[src/rtl/mem_access_unit_if.sv]
// Data-bus handshake between the MEM-stage access unit (master) and data memory (slave).
// req/we/addr/wdata/wstrb are held by the master until a one-cycle ack returns rdata.
interface mem_access_unit_if #(
  parameter int ADDR_W = 32,
  parameter int DATA_W = 32
) ();
  logic              bus_req;
  logic              bus_we;
  logic [ADDR_W-1:0] bus_addr;
  logic [DATA_W-1:0] bus_wdata;
  logic [3:0]        bus_wstrb;
  logic              bus_ack;
  logic [DATA_W-1:0] bus_rdata;

  modport master (
    output bus_req, bus_we, bus_addr, bus_wdata, bus_wstrb,
    input  bus_ack, bus_rdata
  );

  modport slave (
    input  bus_req, bus_we, bus_addr, bus_wdata, bus_wstrb,
    output bus_ack, bus_rdata
  );
endinterface

[src/rtl/mem_access_unit.sv]
// MEM-stage load/store unit: runs one req/ack bus transaction per access and
// stalls the pipeline until it completes; extends load data by RV32I width code.
//
// state | meaning
// IDLE  | waiting for a legal load/store in MEM; launches the bus request
// BUSY  | request outstanding on the bus, pipeline stalled until bus_ack
// DONE  | access finished, rdata_MEM valid, pipeline advances this cycle
module mem_access_unit #(
  parameter int ADDR_W = 32,
  parameter int DATA_W = 32
) (
  input  logic              clk,
  input  logic              rstn,
  input  logic              req_valid_MEM,
  input  logic              req_we_MEM,
  input  logic [2:0]        req_funct3_MEM,
  input  logic [ADDR_W-1:0] req_addr_MEM,
  input  logic [DATA_W-1:0] req_wdata_MEM,
  output logic              mem_stall,
  output logic              misalign_MEM,
  output logic [DATA_W-1:0] rdata_MEM,
  mem_access_unit_if.master bus
);

  typedef enum logic [1:0] {IDLE, BUSY, DONE} state_t;

  state_t            state;
  logic              bus_req_q;
  logic              bus_we_q;
  logic [ADDR_W-1:0] bus_addr_q;
  logic [DATA_W-1:0] bus_wdata_q;
  logic [3:0]        bus_wstrb_q;
  logic [DATA_W-1:0] rdata_q;
  logic [2:0]        f3_q;
  logic [1:0]        off_q;

  logic              bad_align;
  logic              illegal;
  logic              flagged;
  logic              launch;
  logic [3:0]        st_strb;
  logic [DATA_W-1:0] st_data;
  logic [DATA_W-1:0] shifted;
  logic [DATA_W-1:0] ld_ext;

  always_comb begin
    bad_align = 1'b0;
    illegal   = 1'b0;
    case (req_funct3_MEM)
      3'b001, 3'b101:         bad_align = req_addr_MEM[0];
      3'b010:                 bad_align = |req_addr_MEM[1:0];
      3'b011, 3'b110, 3'b111: illegal   = 1'b1;
      default:                ;
    endcase
  end

  assign flagged      = req_valid_MEM & (bad_align | illegal);
  assign launch       = (state == IDLE) & req_valid_MEM & ~flagged;
  // Both flags are gated by rstn so they read 0 while reset is held.
  assign misalign_MEM = rstn & (state == IDLE) & flagged;
  assign mem_stall    = rstn & (launch | (state == BUSY));

  always_comb begin
    st_strb = 4'b0000;
    st_data = '0;
    if (req_we_MEM) begin
      case (req_funct3_MEM[1:0])
        2'b00: begin
          st_strb = 4'b0001 << req_addr_MEM[1:0];
          st_data = {4{req_wdata_MEM[7:0]}};
        end
        2'b01: begin
          st_strb = 4'b0011 << req_addr_MEM[1:0];
          st_data = {2{req_wdata_MEM[15:0]}};
        end
        default: begin
          st_strb = 4'b1111;
          st_data = req_wdata_MEM;
        end
      endcase
    end
  end

  // Word accesses are always aligned, so off_q = 0 leaves the word unshifted.
  always_comb begin
    shifted = bus.bus_rdata >> {off_q, 3'b000};
    case (f3_q)
      3'b000:  ld_ext = {{24{shifted[7]}}, shifted[7:0]};
      3'b100:  ld_ext = {24'b0, shifted[7:0]};
      3'b001:  ld_ext = {{16{shifted[15]}}, shifted[15:0]};
      3'b101:  ld_ext = {16'b0, shifted[15:0]};
      default: ld_ext = shifted;
    endcase
  end

  always_ff @(posedge clk or negedge rstn) begin
    if (!rstn) begin
      state       <= IDLE;
      bus_req_q   <= 1'b0;
      bus_we_q    <= 1'b0;
      bus_addr_q  <= '0;
      bus_wdata_q <= '0;
      bus_wstrb_q <= 4'b0000;
      rdata_q     <= '0;
      f3_q        <= 3'b000;
      off_q       <= 2'b00;
    end else begin
      case (state)
        IDLE: begin
          if (launch) begin
            bus_req_q   <= 1'b1;
            bus_we_q    <= req_we_MEM;
            bus_addr_q  <= {req_addr_MEM[ADDR_W-1:2], 2'b00};
            bus_wdata_q <= st_data;
            bus_wstrb_q <= st_strb;
            f3_q        <= req_funct3_MEM;
            off_q       <= req_addr_MEM[1:0];
            state       <= BUSY;
          end
        end
        BUSY: begin
          if (bus.bus_ack) begin
            bus_req_q <= 1'b0;
            bus_we_q  <= 1'b0;
            if (!bus_we_q) rdata_q <= ld_ext;
            state     <= DONE;
          end
        end
        DONE: begin
          state <= IDLE;
        end
        default: begin
          state     <= IDLE;
          bus_req_q <= 1'b0;
          bus_we_q  <= 1'b0;
        end
      endcase
    end
  end

  assign bus.bus_req   = bus_req_q;
  assign bus.bus_we    = bus_we_q;
  assign bus.bus_addr  = bus_addr_q;
  assign bus.bus_wdata = bus_wdata_q;
  assign bus.bus_wstrb = bus_wstrb_q;
  assign rdata_MEM     = rdata_q;

endmodule
[src/flat_wrapper.sv]
// flat-port wrapper written by rule: the top's interface ports become plain ports
module mem_access_unit_flat 
#(
  parameter int ADDR_W = 32,
  parameter int DATA_W = 32
)
  (clk, rstn, req_valid_MEM, req_we_MEM, req_funct3_MEM, req_addr_MEM, req_wdata_MEM, mem_stall, misalign_MEM, rdata_MEM, bus_bus_req, bus_bus_we, bus_bus_addr, bus_bus_wdata, bus_bus_wstrb, bus_bus_ack, bus_bus_rdata);
  mem_access_unit_if #(.ADDR_W(ADDR_W), .DATA_W(DATA_W)) bus_i ();
  input  logic clk;
  input  logic rstn;
  input  logic req_valid_MEM;
  input  logic req_we_MEM;
  input  logic [2:0] req_funct3_MEM;
  input  logic [ADDR_W-1:0] req_addr_MEM;
  input  logic [DATA_W-1:0] req_wdata_MEM;
  output logic mem_stall;
  output logic misalign_MEM;
  output logic [DATA_W-1:0] rdata_MEM;
  output wire logic [$bits(bus_i.bus_req)-1:0] bus_bus_req;
  output wire logic [$bits(bus_i.bus_we)-1:0] bus_bus_we;
  output wire logic [$bits(bus_i.bus_addr)-1:0] bus_bus_addr;
  output wire logic [$bits(bus_i.bus_wdata)-1:0] bus_bus_wdata;
  output wire logic [$bits(bus_i.bus_wstrb)-1:0] bus_bus_wstrb;
  input wire logic [$bits(bus_i.bus_ack)-1:0] bus_bus_ack;
  input wire logic [$bits(bus_i.bus_rdata)-1:0] bus_bus_rdata;
  assign bus_bus_req = bus_i.bus_req;
  assign bus_bus_we = bus_i.bus_we;
  assign bus_bus_addr = bus_i.bus_addr;
  assign bus_bus_wdata = bus_i.bus_wdata;
  assign bus_bus_wstrb = bus_i.bus_wstrb;
  assign bus_i.bus_ack = bus_bus_ack;
  assign bus_i.bus_rdata = bus_bus_rdata;
  mem_access_unit #(.ADDR_W(ADDR_W), .DATA_W(DATA_W)) u_core (.clk(clk), .rstn(rstn), .req_valid_MEM(req_valid_MEM), .req_we_MEM(req_we_MEM), .req_funct3_MEM(req_funct3_MEM), .req_addr_MEM(req_addr_MEM), .req_wdata_MEM(req_wdata_MEM), .mem_stall(mem_stall), .misalign_MEM(misalign_MEM), .rdata_MEM(rdata_MEM), .bus(bus_i));
endmodule
[config.mk]
export PLATFORM = asap7
export DESIGN_NAME = mem_access_unit_flat
export DESIGN_NICKNAME = d
export VERILOG_FILES = /design/src/rtl/mem_access_unit_if.sv /design/src/rtl/mem_access_unit.sv /design/src/flat_wrapper.sv
export SDC_FILE = /design/constraint.sdc
export NUM_CORES = 1
export LEC_CHECK = 0
export ABC_AREA = 1
export BUFFER_PORTS_ARGS = -buffer_cell BUFx2_ASAP7_75t_R
export CAP_MARGIN = 25
export CORE_ASPECT_RATIO = 1.4
export CORE_MARGIN = 1
export CORE_UTILIZATION = 55
export CORNER = BC
export CTS_CLUSTER_DIAMETER = 40
export DETAILED_ROUTE_END_ITERATION = 16
export PLACE_DENSITY = 0.83
export SYNTH_ARGS = -nofsm -noshare
export SYNTH_HDL_FRONTEND = slang
export SYNTH_SLANG_ARGS = --single-unit
[constraint.sdc]
# times in ps, capacitances in fF
create_clock -name clk -period 350 [get_ports clk]
set_input_delay 105 -clock clk [delete_from_list [all_inputs] [get_ports clk]]
set_output_delay 105 -clock clk [all_outputs]
set_load 10 [all_outputs]
==> out/metrics.json, run 1 <==
{
  "path_clk_slew": {"value": 23, "unit": "ps"},
  "end_kind": {"value": "output port"},
  "dominant_combinational_cell_family_by_area_after_synthesis": {"value": "simple AND/OR/NAND/NOR gates"},
  "pre_cts_slack": {"value": 19.3, "unit": "ps"},
  "netlist.top_cell.by_area": {"value": "DFFASRHQNx1_ASAP7_75t_R"},
  "gp_routability_congestion": {"value": 0.554},
  "floorplan.die_area": {"value": 241, "unit": "um^2"},
  "yosysWarnings": {"value": 1},
  "synth.top_cell.area_share": {"value": 40.4, "unit": "%"},
  "placed_area": {"value": 119, "unit": "um^2"},
  "min_path_cells": {"value": 1},
  "drv.max_cap_violation_count": {"value": 0},
  "final.setup.tns": {"value": 0, "unit": "ps"},
  "setup.reg_to_reg.worst_slack": {"value": 60, "unit": "ps"},
  "leakage": {"value": 61.0, "unit": "nW"},
  "die_y": {"value": 18.0, "unit": "um"},
  "route.detailed.wl_per_inst": {"value": 1.83, "unit": "um"},
  "critical_path_required": {"value": 245, "unit": "ps"},
  "synth_seq_area_share": {"value": 40.4, "unit": "%"},
  "coreArea": {"value": 178, "unit": "um^2"},
  "worstPathArrival": {"value": 225, "unit": "ps"},
  "post_drt_via_cell_ratio": {"value": 6.15},
  "placed_cells": {"value": 1121},
  "yosys_most_used_dff": {"value": "DFFASRHQNx1_ASAP7_75t_R"},
  "tritoncts.num_buffers": {"value": 9},
  "wirelength_m2": {"value": 655, "unit": "um"},
  "final_net_count": {"value": 1120},
  "post-route-cell-area": {"value": 121, "unit": "um^2"},
  "nFillCells": {"value": 996},
  "htree_levels": {"value": 3},
  "timing.clock.skew": {"value": 3.86, "unit": "ps"},
  "first_global_vias": {"value": 6839},
  "die-width": {"value": 13.4, "unit": "um"},
  "drt_first_iter_violations": {"value": 115},
  "final.period_utilization": {"value": 94.3, "unit": "%"},
  "total_wirelength_of_the_detailed_routed_design": {"value": 2080, "unit": "um"},
  "cts_post_setup_buffers_inserted": {"value": 0},
  "synth_common_cells": {"value": "INVx1_ASAP7_75t_R (114), DFFASRHQNx1_ASAP7_75t_R (107), NAND2x1_ASAP7_75t_R (87), OAI21x1_ASAP7_75t_R (87), AOI21x1_ASAP7_75t_R (76)"},
  "ys_ff_latch": {"value": 107},
  "synth.most_common_cell": {"value": "INVx1_ASAP7_75t_R"},
  "drt_drc_violations_left": {"value": 0},
  "hpwl_after_detailed_placement": {"value": 1660, "unit": "um"},
  "yosys.area_share.simple": {"value": 24.7, "unit": "%"},
  "final_period_minus_worst_setup_slack": {"value": 330, "unit": "ps"},
  "async_reset_ff_share": {"value": 100, "unit": "%"},
  "netlist_area": {"value": 100, "unit": "um^2"},
  "postRouteAntennaNets": {"value": 0},
  "hold_fix_buffers_at_cts": {"value": 0},
  "syn_inst": {"value": 726},
  "ios": {"value": 208},
  "failed_checks": {"value": "max-slew violations"},
  "start_util": {"value": 56.5, "unit": "%"},
  "clk_path_buf_depth": {"value": 2},
  "worst_r2r_path_depth": {"value": 5},
  "globalRoute.totalOverflow": {"value": 0},
  "setup.worst_path.start_class": {"value": "primary input"},
  "synth_compound_area_share": {"value": 24.1, "unit": "%"},
  "grt_max_degree": {"value": 74},
  "setup_viol_count_final": {"value": 0},
  "vdd_ir_drop_max": {"value": 5930, "unit": "uV"},
  "dr_total_vias": {"value": 6996},
  "rows": {"value": 58},
  "power.density": {"value": 20000, "unit": "mW/mm^2"},
  "postLayoutSetupSlackWorst": {"value": 19.8, "unit": "ps"},
  "proportion_of_layout_cells_with_a_drive_suffix_above_1": {"value": 38.8, "unit": "%"},
  "number_of_cells_upsized_or_downsized_after_cts": {"value": 0},
  "synth_cell_types": {"value": 28},
  "final_cell_count_no_fill": {"value": 1137},
  "cts_root_buf": {"value": "BUFx4_ASAP7_75t_R"},
  "min_path_type": {"value": "reg2reg"},
  "grt_setup_unrepaired": {"value": "false"},
  "post_synthesis_to_final_layout_area_growth": {"value": 20.5, "unit": "%"},
  "adder_cell_area_share_of_the_yosys_netlist": {"value": 0, "unit": "%"},
  "synth_xor_area_share": {"value": 0, "unit": "%"},
  "total_power": {"value": 2.42, "unit": "mW"},
  "m3_wirelength": {"value": 1100, "unit": "um"},
  "drt_pre_antenna_iters": {"value": 3},
  "final_hold_viol_count": {"value": 0},
  "dr_wl_m4": {"value": 219, "unit": "um"},
  "io_buffers": {"value": 205},
  "synthesis.area_per_instance": {"value": 0.138, "unit": "um^2"},
  "grt_pass1_wl": {"value": 3350, "unit": "um"},
  "worst-slew-pin-transition": {"value": 331, "unit": "ps"},
  "tritoncts": {"value": "done"},
  "critical_path_class": {"value": "in2out"},
  "globalRouteTotalUtil": {"value": 10.9, "unit": "%"},
  "worst_slew_margin_rel": {"value": -3.39, "unit": "%"},
  "netlist_top_cells_area": {"value": "DFFASRHQNx1_ASAP7_75t_R (40%), OAI21x1_ASAP7_75t_R (10%), AOI21x1_ASAP7_75t_R (8.8%), NAND2x2_ASAP7_75t_R (7.7%), NAND2x1_ASAP7_75t_R (7.6%)"},
  "slew_viol_final": {"value": 15},
  "path_max_fanout": {"value": 7},
  "clock_latency": {"value": 50, "unit": "ps"},
  "timing.fmax": {"value": 3030, "unit": "MHz"},
  "outcome": {"value": "complete, but fails checks"},
  "insertedDiodeCount": {"value": 0},
  "clock_sinks": {"value": 107}
}
cell type report:
type / instances / area, um^2 / share of cell area [%]
Timing Repair Buffer: 217 / 16.2 / 13.4
Clock buffer: 12 / 1.44 / 1.19
Tie cell: 109 / 4.77 / 3.94
Tap cell: 116 / 3.38 / 2.79
Inverter: 119 / 5.32 / 4.40
Sequential cell: 107 / 40.6 / 33.5
Clock inverter: 4 / 0.394 / 0.325
Multi-Input combinational cell: 453 / 49.0 / 40.5
per-stage QoR:
step,util [%],hold WS [ps]
floorplan,-,36.8
global route,68.2,39.3
finish,68.2,38.1
global placement,67.0,37.6
detailed placement,67.1,38.0
CTS,68.2,38.4
registers in the layout, indices dropped and copies added (netlist names):
| signal | cells |
|---|---|
| u_core.f3_q | 3 |
| u_core.state | 2 |
| u_core.off_q | 2 |
| u_core.bus.bus_addr | 30 |
| u_core.bus.bus_we | 1 |
| u_core.rdata_MEM | 32 |
| u_core.bus.bus_req | 1 |
| u_core.bus.bus_wstrb | 4 |
| u_core.bus.bus_wdata | 32 |
cell usage in the layout (no fill, tap or decap):
cell type                  n
BUFx4_ASAP7_75t_R          9
NAND2x2_ASAP7_75t_R       53
BUFx6f_ASAP7_75t_R         3
AO21x1_ASAP7_75t_R        16
INVx1_ASAP7_75t_R        114
AND3x1_ASAP7_75t_R         5
NAND3x1_ASAP7_75t_R        2
AOI21x1_ASAP7_75t_R       76
NOR2x1_ASAP7_75t_R        15
AND3x4_ASAP7_75t_R         1
INVx5_ASAP7_75t_R          3
BUFx8_ASAP7_75t_R          3
BUFx2_ASAP7_75t_R        205
AOI22x1_ASAP7_75t_R        6
NOR2x2_ASAP7_75t_R         4
INVx2_ASAP7_75t_R          3
AND2x2_ASAP7_75t_R        72
OA21x2_ASAP7_75t_R        26
INVx3_ASAP7_75t_R          1
TIELOx1_ASAP7_75t_R        2
NAND2x1_ASAP7_75t_R       87
DFFASRHQNx1_ASAP7_75t_R  107
OA211x2_ASAP7_75t_R        1
BUFx3_ASAP7_75t_R          9
OAI21x1_ASAP7_75t_R       87
NOR3x2_ASAP7_75t_R         1
INVx4_ASAP7_75t_R          2
TIEHIx1_ASAP7_75t_R      107
OAI22x1_ASAP7_75t_R        1
power by group:
group	internal [mW]	switching, mW
registers	0.630	0.108
clock network	0.110	0.162
logic	0.433	0.980
per-layer routing:
| metal | vias to the layer above | part of all wire [%] | global-route usage, % |
|---|---|---|---|
| M1 | 2715 | - | - |
| M2 | 3720 | 31 | 21.8 |
| M3 | 439 | 53 | 23.5 |
| M4 | 120 | 11 | 3.88 |
| M5 | 2 | 5.4 | 3.90 |
| M6 | 0 | 0 | 0 |
| M7 | - | 0 | 0 |
logic make-up after synthesis:
group	count (synthesis)
DFF	107
and+or+nand+nor	240
AOI/OAI and AO/OA	213
buffers and inverters	164
other	2
worst max-delay path, stage by stage:
cell,delay (ps)
BUFx2_ASAP7_75t_R,22
NOR2x2_ASAP7_75t_R,13
AOI21x1_ASAP7_75t_R,20
NOR3x2_ASAP7_75t_R,17
OA21x2_ASAP7_75t_R,19
BUFx2_ASAP7_75t_R,24
final timing paths:
| path | startpoint | end |
|---|---|---|
| min in group asynchronous | rstn | u_core.bus.bus_we$_DFFE_PN0P_ |
| worst min register to register | u_core.bus.bus_addr[28]$_DFFE_PN0P_ | u_core.bus.bus_addr[28]$_DFFE_PN0P_ |
| worst max register to register | u_core.state[0]$_DFFE_PN0P_ | u_core.bus.bus_addr[16]$_DFFE_PN0P_ |
| max in group asynchronous | rstn | u_core.bus.bus_addr[16]$_DFFE_PN0P_ |
| worst min-delay path | u_core.bus.bus_addr[28]$_DFFE_PN0P_ | u_core.bus.bus_addr[28]$_DFFE_PN0P_ |
| worst max-delay path | req_addr_MEM[0] | mem_stall |
Note: power is estimated with default switching activity, not from simulation.
==> run 2, diff against run 1 <==
- CORE_MARGIN: 1 -> unset
- MAX_ROUTING_LAYER: unset -> M5
==> out/metrics.json, run 2 (same netlist as run 1, synthesis figures left out) <==
{
  "io_buffers": {"value": 205, "change": "unchanged"},
  "end_kind": {"value": "output port"},
  "worst-slew-pin-transition": {"value": 216, "unit": "ps", "change": "-115 ps"},
  "regArea": {"value": 40.6, "unit": "um^2", "change": "unchanged"},
  "start_util": {"value": 56.5, "unit": "%", "change": "unchanged"},
  "worst_path_largest_cell_delay": {"value": 24, "unit": "ps", "change": "about the same"},
  "die_y": {"value": 18.0, "unit": "um", "change": "unchanged"},
  "gp_routability_congestion": {"value": 0.607, "change": "+9.6%"},
  "final_net_count": {"value": 1121, "change": "+0.089%"},
  "pwr-share-seq": {"value": 31.1, "unit": "%", "change": "+0.6 points"},
  "drt_first_iter_violations": {"value": 98, "change": "-15%"},
  "critical_path.cell_chain": {"value": "BUFx2 -> NOR2x2 -> AOI21x1 -> NOR3x2 -> OA21x2 -> BUFx2"},
  "drt_pre_antenna_iters": {"value": 2, "change": "-1"},
  "worstPathArrival": {"value": 223, "unit": "ps", "change": "-2 ps"},
  "clock_latency": {"value": 49, "unit": "ps", "change": "about the same"},
  "hpwl_after_detailed_placement": {"value": 1650, "unit": "um", "change": "-0.75%"},
  "globalRoute.totalOverflow": {"value": 0, "change": "unchanged"},
  "tritoncts": {"value": "done"},
  "cts_root_buf": {"value": "BUFx4_ASAP7_75t_R"},
  "proportion_of_layout_cells_with_a_drive_suffix_above_1": {"value": 38.8, "unit": "%", "change": "unchanged"},
  "path_clk_slew": {"value": 22, "unit": "ps", "change": "-2 ps"},
  "post-route-cell-area": {"value": 121, "unit": "um^2", "change": "-0.24%"},
  "floorplan.die_area": {"value": 241, "unit": "um^2", "change": "unchanged"},
  "insertedDiodeCount": {"value": 0, "change": "unchanged"},
  "hold_fix_buffers_at_cts": {"value": 0, "change": "unchanged"},
  "total_wirelength_of_the_detailed_routed_design": {"value": 2060, "unit": "um", "change": "-1.3%"},
  "setup.worst_path.start_class": {"value": "primary input"},
  "pwr-share-clk": {"value": 9.7, "unit": "%", "change": "-1.5 points"},
  "final_period_minus_worst_setup_slack": {"value": 328, "unit": "ps", "change": "-1.87 ps"},
  "number_of_cells_upsized_or_downsized_after_cts": {"value": 0, "change": "unchanged"},
  "path_max_fanout": {"value": 7, "change": "unchanged"},
  "post_synthesis_to_final_layout_area_growth": {"value": 20.3, "unit": "%"},
  "gr_busiest_metal": {"value": "M3"},
  "coreArea": {"value": 178, "unit": "um^2", "change": "unchanged"},
  "layout.core_utilization": {"value": 68.0, "unit": "%", "change": "-0.16 points"},
  "final.period_utilization": {"value": 93.8, "unit": "%", "change": "-0.54 points"},
  "power.density": {"value": 19600, "unit": "mW/mm^2", "change": "-1.9%"},
  "critical-path-top-cell-by-count": {"value": "BUFx2_ASAP7_75t_R"},
  "rows": {"value": 58, "change": "unchanged"},
  "final.setup.tns": {"value": 0, "unit": "ps", "change": "unchanged"},
  "htree_levels": {"value": 3, "change": "unchanged"},
  "leakage": {"value": 60.7, "unit": "nW", "change": "-0.46%"},
  "power.switching_fraction": {"value": 52.2, "unit": "%", "change": "+0.64 points"},
  "multiInputGateArea": {"value": 49.0, "unit": "um^2", "change": "unchanged"},
  "dr_total_vias": {"value": 6940, "change": "-0.80%"},
  "commonest_cells_after_routing_fill_and_taps_aside": {"value": "BUFx2_ASAP7_75t_R (207), INVx1_ASAP7_75t_R (114), DFFASRHQNx1_ASAP7_75t_R (107), TIEHIx1_ASAP7_75t_R (107)"},
  "cts_post_setup_buffers_inserted": {"value": 0, "change": "unchanged"},
  "grt_max_degree": {"value": 78, "change": "+5.4%"},
  "min_path_type": {"value": "reg2reg"},
  "gr_util_m3": {"value": 22.4, "unit": "%", "change": "-1.1 points"},
  "setup_viol_count_final": {"value": 0, "change": "unchanged"},
  "grt_setup_unrepaired": {"value": "false"},
  "worst_path_dominant_cell_family": {"value": "buffers and inverters"},
  "p_switching": {"value": 1.24, "unit": "mW", "change": "-0.89%"},
  "worst-path-buf-inv": {"value": 2, "change": "unchanged"},
  "clk_path_buf_depth": {"value": 2, "change": "unchanged"},
  "critical_path_required": {"value": 245, "unit": "ps", "change": "about the same"},
  "slew_viol_final": {"value": 0, "change": "-15"},
  "first_global_vias": {"value": 6631, "change": "-3.0%"},
  "timing.fmax": {"value": 3050, "unit": "MHz", "change": "+0.57%"},
  "die-width": {"value": 13.4, "unit": "um", "change": "unchanged"},
  "final_common_cell": {"value": "BUFx2_ASAP7_75t_R"},
  "grt_pass1_wl": {"value": 3270, "unit": "um", "change": "-2.3%"},
  "postRouteAntennaNets": {"value": 0, "change": "unchanged"},
  "timing.clock.skew": {"value": 3.41, "unit": "ps", "change": "-0.450 ps"},
  "nFillCells": {"value": 1004, "change": "+0.80%"},
  "drv.max_cap_violation_count": {"value": 0, "change": "unchanged"},
  "crit_path_top_delay_cell": {"value": "BUFx2_ASAP7_75t_R"},
  "ios": {"value": 208, "change": "unchanged"},
  "tritoncts.num_buffers": {"value": 9, "change": "unchanged"},
  "placed_area": {"value": 119, "unit": "um^2", "change": "+0.12%"},
  "drt_drc_violations_left": {"value": 0, "change": "unchanged"},
  "critical_path_class": {"value": "in2out"},
  "global_route.usage.m4": {"value": 3.45, "unit": "%", "change": "-0.43 points"},
  "pwr-share-comb": {"value": 59.2, "unit": "%", "change": "+0.9 points"},
  "final_hold_viol_count": {"value": 0, "change": "unchanged"},
  "clock_sinks": {"value": 107, "change": "unchanged"},
  "globalRouteTotalUtil": {"value": 13.9, "unit": "%", "change": "+3.0 points"},
  "vdd_ir_drop_max": {"value": 6230, "unit": "uV", "change": "+5.2%"},
  "worst_slew_margin_rel": {"value": 32.6, "unit": "%", "change": "+36 points"},
  "gr-usage-m2": {"value": 22.0, "unit": "%", "change": "+0.23 points"},
  "post_drt_via_cell_ratio": {"value": 6.10, "change": "-0.80%"},
  "outcome": {"value": "completed"},
  "route.detailed.wl_per_inst": {"value": 1.81, "unit": "um", "change": "-1.3%"},
  "p_int": {"value": 1.13, "unit": "mW", "change": "-3.4%"}
}
==> run 2: metal layers <==
| metal | wire (um) | up-vias | part of all wire, % |
|---|---|---|---|
| M4 | 208 | 127 | 10 |
| M3 | 1060 | 418 | 52 |
| M1 | - | 2716 | - |
| M6 | 0 | 0 | 0 |
| M7 | 0 | - | 0 |
| M5 | 122 | 0 | 5.9 |
| M2 | 661 | 3679 | 32 |
==> run 2: power groups by stage <==
stage | Combinational (mW) | Clock, mW | Sequential (mW)
after floorplan | 1.16 | 0 | 0.736
after global placement | 1.40 | 0 | 0.750
after detailed placement | 1.41 | 0 | 0.752
after CTS | 1.41 | 0.232 | 0.739
after global routing | 1.45 | 0.245 | 0.748
final | 1.40 | 0.229 | 0.737
==> run 2: final timing paths <==
kind	from	endpoint	slack (ps)	cells past startpoint
max in group asynchronous	rstn	u_core.rdata_MEM[0]$_DFFE_PN0P_	226	2
max	req_addr_MEM[0]	mem_stall	22	6
min	u_core.bus.bus_wstrb[3]$_DFFE_PN0P_	u_core.bus.bus_wstrb[3]$_DFFE_PN0P_	38	1
min in group asynchronous	rstn	u_core.state[1]$_DFFE_PN0P_	81	2
max reg2reg	u_core.state[0]$_DFFE_PN0P_	u_core.bus.bus_addr[30]$_DFFE_PN0P_	101	5
min reg2reg	u_core.bus.bus_wstrb[3]$_DFFE_PN0P_	u_core.bus.bus_wstrb[3]$_DFFE_PN0P_	38	1
==> run 2: layout make-up <==
class	instances	area share [%]
Timing Repair Buffer	218	13.5
Inverter	119	4.41
Multi-Input combinational cell	453	40.6
Clock inverter	4	0.278
Tie cell	109	3.95
Clock buffer	11	0.882
Tap cell	116	2.80
Sequential cell	107	33.6
==> run 2: through the flow <==
stage | power [mW] | cells | setup slack, ps | hold slack (ps)
finish | 2.37 | 1137 | 21.7 | 38.0
global route | 2.44 | 1137 | 16.7 | 38.8
CTS | 2.38 | 1137 | 21.6 | 38.4
detailed placement | 2.16 | 1122 | 21.6 | 38.0
global placement | 2.15 | 1121 | 23.6 | 37.7
floorplan | 1.90 | 833 | 13.0 | 36.8
==> run 3, diff against run 2 <==
- CORE_UTILIZATION: 55 -> 49
- PLACE_DENSITY: 0.83 -> 0.79
- RECOVER_POWER: unset -> 25
- clock period: 350 -> 280 ps (I/O delays scaled with it)
==> out/metrics.json, run 3 (same netlist as run 1, synthesis figures left out) <==
{
  "tritoncts.num_buffers": {"value": 9, "change": "unchanged"},
  "vdd_ir_drop_max": {"value": 10100, "unit": "uV", "change": "+62%"},
  "drt_pre_antenna_iters": {"value": 4, "change": "+2"},
  "timing.clock.skew": {"value": 3.56, "unit": "ps", "change": "+0.157 ps"},
  "die_y": {"value": 18.9, "unit": "um", "change": "+5.3%"},
  "m3_wirelength": {"value": 1090, "unit": "um", "change": "+2.6%"},
  "final.period_utilization": {"value": 97.2, "unit": "%"},
  "post-route-cell-area": {"value": 122, "unit": "um^2", "change": "+1.4%"},
  "global_route.usage.m4": {"value": 3.17, "unit": "%", "change": "-0.27 points"},
  "insertedDiodeCount": {"value": 0, "change": "unchanged"},
  "placed_area": {"value": 120, "unit": "um^2", "change": "+0.93%"},
  "rows": {"value": 62, "change": "+6.9%"},
  "timing.fmax": {"value": 3670, "unit": "MHz"},
  "worst_slew_margin_rel": {"value": 62.0, "unit": "%", "change": "+29 points"},
  "post_synthesis_to_final_layout_area_growth": {"value": 21.9, "unit": "%"},
  "pre_cts_slack": {"value": 4.13, "unit": "ps", "change": "-17.5 ps"},
  "htree_levels": {"value": 3, "change": "unchanged"},
  "postRouteAntennaNets": {"value": 0, "change": "unchanged"},
  "dr_wl_m4": {"value": 198, "unit": "um", "change": "-4.8%"},
  "gp_routability_congestion": {"value": 0.617, "change": "+1.6%"},
  "gr-usage-m2": {"value": 20.8, "unit": "%", "change": "-1.2 points"},
  "reg2reg_to": {"value": "u_core.bus.bus_addr[29]$_DFFE_PN0P_"},
  "proportion_of_layout_cells_with_a_drive_suffix_above_1": {"value": 39.4, "unit": "%", "change": "+0.59 points"},
  "post_drt_via_cell_ratio": {"value": 6.11, "change": "+0.17%"},
  "power.density": {"value": 24700, "unit": "mW/mm^2", "change": "+26%"},
  "crit_path_top_delay_cell": {"value": "DFFASRHQNx1_ASAP7_75t_R"},
  "worst_r2r_path_depth": {"value": 6, "change": "+1"},
  "worst_path_largest_cell_delay": {"value": 52, "unit": "ps", "change": "+28 ps"},
  "setup.worst_path.start_class": {"value": "flip-flop"},
  "grt_setup_unrepaired": {"value": "true"},
  "first_global_vias": {"value": 6912, "change": "+4.2%"},
  "r2r_start": {"value": "u_core.state[1]$_DFFE_PN0P_"},
  "final_period_minus_worst_setup_slack": {"value": 272, "unit": "ps"},
  "final_hold_viol_count": {"value": 0, "change": "unchanged"},
  "path_max_fanout": {"value": 3, "change": "-4"},
  "tritoncts": {"value": "done"},
  "wirelength_m2": {"value": 711, "unit": "um", "change": "+7.6%"},
  "grt_pass1_wl": {"value": 3410, "unit": "um", "change": "+4.2%"},
  "critical_path_class": {"value": "reg2out"},
  "die-width": {"value": 14.1, "unit": "um", "change": "+5.1%"},
  "drt_first_iter_violations": {"value": 144, "change": "+47%"},
  "final_cell_count_no_fill": {"value": 1155, "change": "+1.6%"},
  "setup.reg_to_reg.worst_slack": {"value": 57, "unit": "ps", "change": "-44 ps"},
  "ios": {"value": 208, "change": "unchanged"},
  "critical_path_required": {"value": 196, "unit": "ps", "change": "-49 ps"},
  "gr_util_m3": {"value": 21.0, "unit": "%", "change": "-1.4 points"},
  "final_net_count": {"value": 1131, "change": "+0.89%"},
  "setup_viol_count_final": {"value": 0, "change": "unchanged"},
  "cts_root_buf": {"value": "BUFx4_ASAP7_75t_R"},
  "drt_drc_violations_left": {"value": 0, "change": "unchanged"},
  "postLayoutSetupSlackWorst": {"value": 7.80, "unit": "ps", "change": "-13.8 ps"},
  "commonest_cells_after_routing_fill_and_taps_aside": {"value": "BUFx2_ASAP7_75t_R (203), INVx1_ASAP7_75t_R (114), DFFASRHQNx1_ASAP7_75t_R (107), TIEHIx1_ASAP7_75t_R (107)"},
  "worst-slew-pin-transition": {"value": 122, "unit": "ps", "change": "-94.0 ps"},
  "clock_latency": {"value": 52, "unit": "ps", "change": "+2 ps"},
  "path_clk_slew": {"value": 24, "unit": "ps", "change": "+3 ps"},
  "clock_sinks": {"value": 107, "change": "unchanged"},
  "leakage": {"value": 62.1, "unit": "nW", "change": "+2.3%"},
  "end_kind": {"value": "output port"},
  "min_path_type": {"value": "in2async"},
  "io_buffers": {"value": 205, "change": "unchanged"},
  "clk_path_buf_depth": {"value": 2, "change": "unchanged"},
  "globalRouteTotalUtil": {"value": 13.1, "unit": "%", "change": "-0.84 points"},
  "worstPathArrival": {"value": 188, "unit": "ps", "change": "-35 ps"},
  "globalRoute.totalOverflow": {"value": 0, "change": "unchanged"},
  "gr_busiest_metal": {"value": "M3"},
  "drv.max_cap_violation_count": {"value": 0, "change": "unchanged"},
  "dr_total_vias": {"value": 7062, "change": "+1.8%"},
  "floorplan.die_area": {"value": 267, "unit": "um^2", "change": "+11%"},
  "placed_cells": {"value": 1139, "change": "+1.5%"},
  "route.detailed.wl_per_inst": {"value": 1.84, "unit": "um", "change": "+1.6%"},
  "final.setup.tns": {"value": 0, "unit": "ps", "change": "unchanged"},
  "final_common_cell": {"value": "BUFx2_ASAP7_75t_R"},
  "coreArea": {"value": 202, "unit": "um^2", "change": "+14%"},
  "total_wirelength_of_the_detailed_routed_design": {"value": 2120, "unit": "um", "change": "+3.2%"},
  "start_util": {"value": 49.8, "unit": "%", "change": "-6.7 points"},
  "hold_ws": {"value": 26.5, "unit": "ps", "change": "-11.5 ps"},
  "outcome": {"value": "completed"},
  "grt_max_degree": {"value": 70, "change": "-10%"},
  "hpwl_after_detailed_placement": {"value": 1690, "unit": "um", "change": "+2.4%"},
  "critical_path.cell_chain": {"value": "NAND3x1 -> INVx1 -> OA211x2 -> BUFx6f"},
  "slew_viol_final": {"value": 0, "change": "unchanged"}
}
## run 3: changes by cell type in the layout (fill, tap and decap cells not counted), sizes merged
cell	delta
BUF	+10
## run 3: layout make-up
cell class                      instances  area [um^2]
Clock buffer                           11         1.33
Clock inverter                          4        0.394
Inverter                              119         5.35
Sequential cell                       107         40.6
Tap cell                              124         3.62
Multi-Input combinational cell        453         49.0
Fill cell                            1132         79.2
Timing Repair Buffer                  228         17.4
Tie cell                              109         4.77
## run 3: per-stage QoR
stage	utilization, %	total power, mW
2_1_floorplan	-	2.37
6_report	60.7	3.02
5_1_grt	60.7	3.12
3_5_place_dp	59.7	2.71
4_1_cts	60.6	3.04
3_3_place_gp	59.7	2.70
## run 3: critical path, delay by kind of cell (launching register included)
family,cells,cell delay (ps)
AO/OA/AOI/OAI,1,29
flip-flops,1,52
AND/OR/NAND/NOR,1,26
buffers and inverters,2,28
## run 3: report_power, final
| group | internal (mW) | total [mW] | switching (mW) | leakage [nW] |
|---|---|---|---|---|
| Combinational | 0.539 | 1.76 | 1.22 | 48.5 |
| Sequential | 0.787 | 0.927 | 0.140 | 12.2 |
| Clock | 0.129 | 0.332 | 0.203 | 1.38 |
| Total | 1.45 | 3.02 | 1.57 | 62.1 |
## run 3: worst max path at each step
stage	startpoint	endpoint	cells after the start
after floorplan	req_funct3_MEM[1]	mem_stall	7
after global placement	req_funct3_MEM[0]	mem_stall	6
after detailed placement	req_funct3_MEM[0]	mem_stall	6
after CTS	u_core.state[1]$_DFFE_PN0P_	misalign_MEM	4
after global routing	u_core.state[1]$_DFFE_PN0P_	misalign_MEM	4
final	u_core.state[1]$_DFFE_PN0P_	misalign_MEM	4
## run 3: timing repair
action,4_1_cts,5_1_grt
hold buffers,0,0
cloned,0,0
hold endpoints to repair,0,0
pin swaps,0,1
gates resized for setup,0,6
setup buffers,1,0
setup endpoints to repair,2,2
## run 3: metal layers
layer	share of wire, %	vias to the layer above
M7	0	-
M6	0	0
M5	5.6	0
M4	9.3	113
M3	51	411
M2	34	3802
M1	-	2736
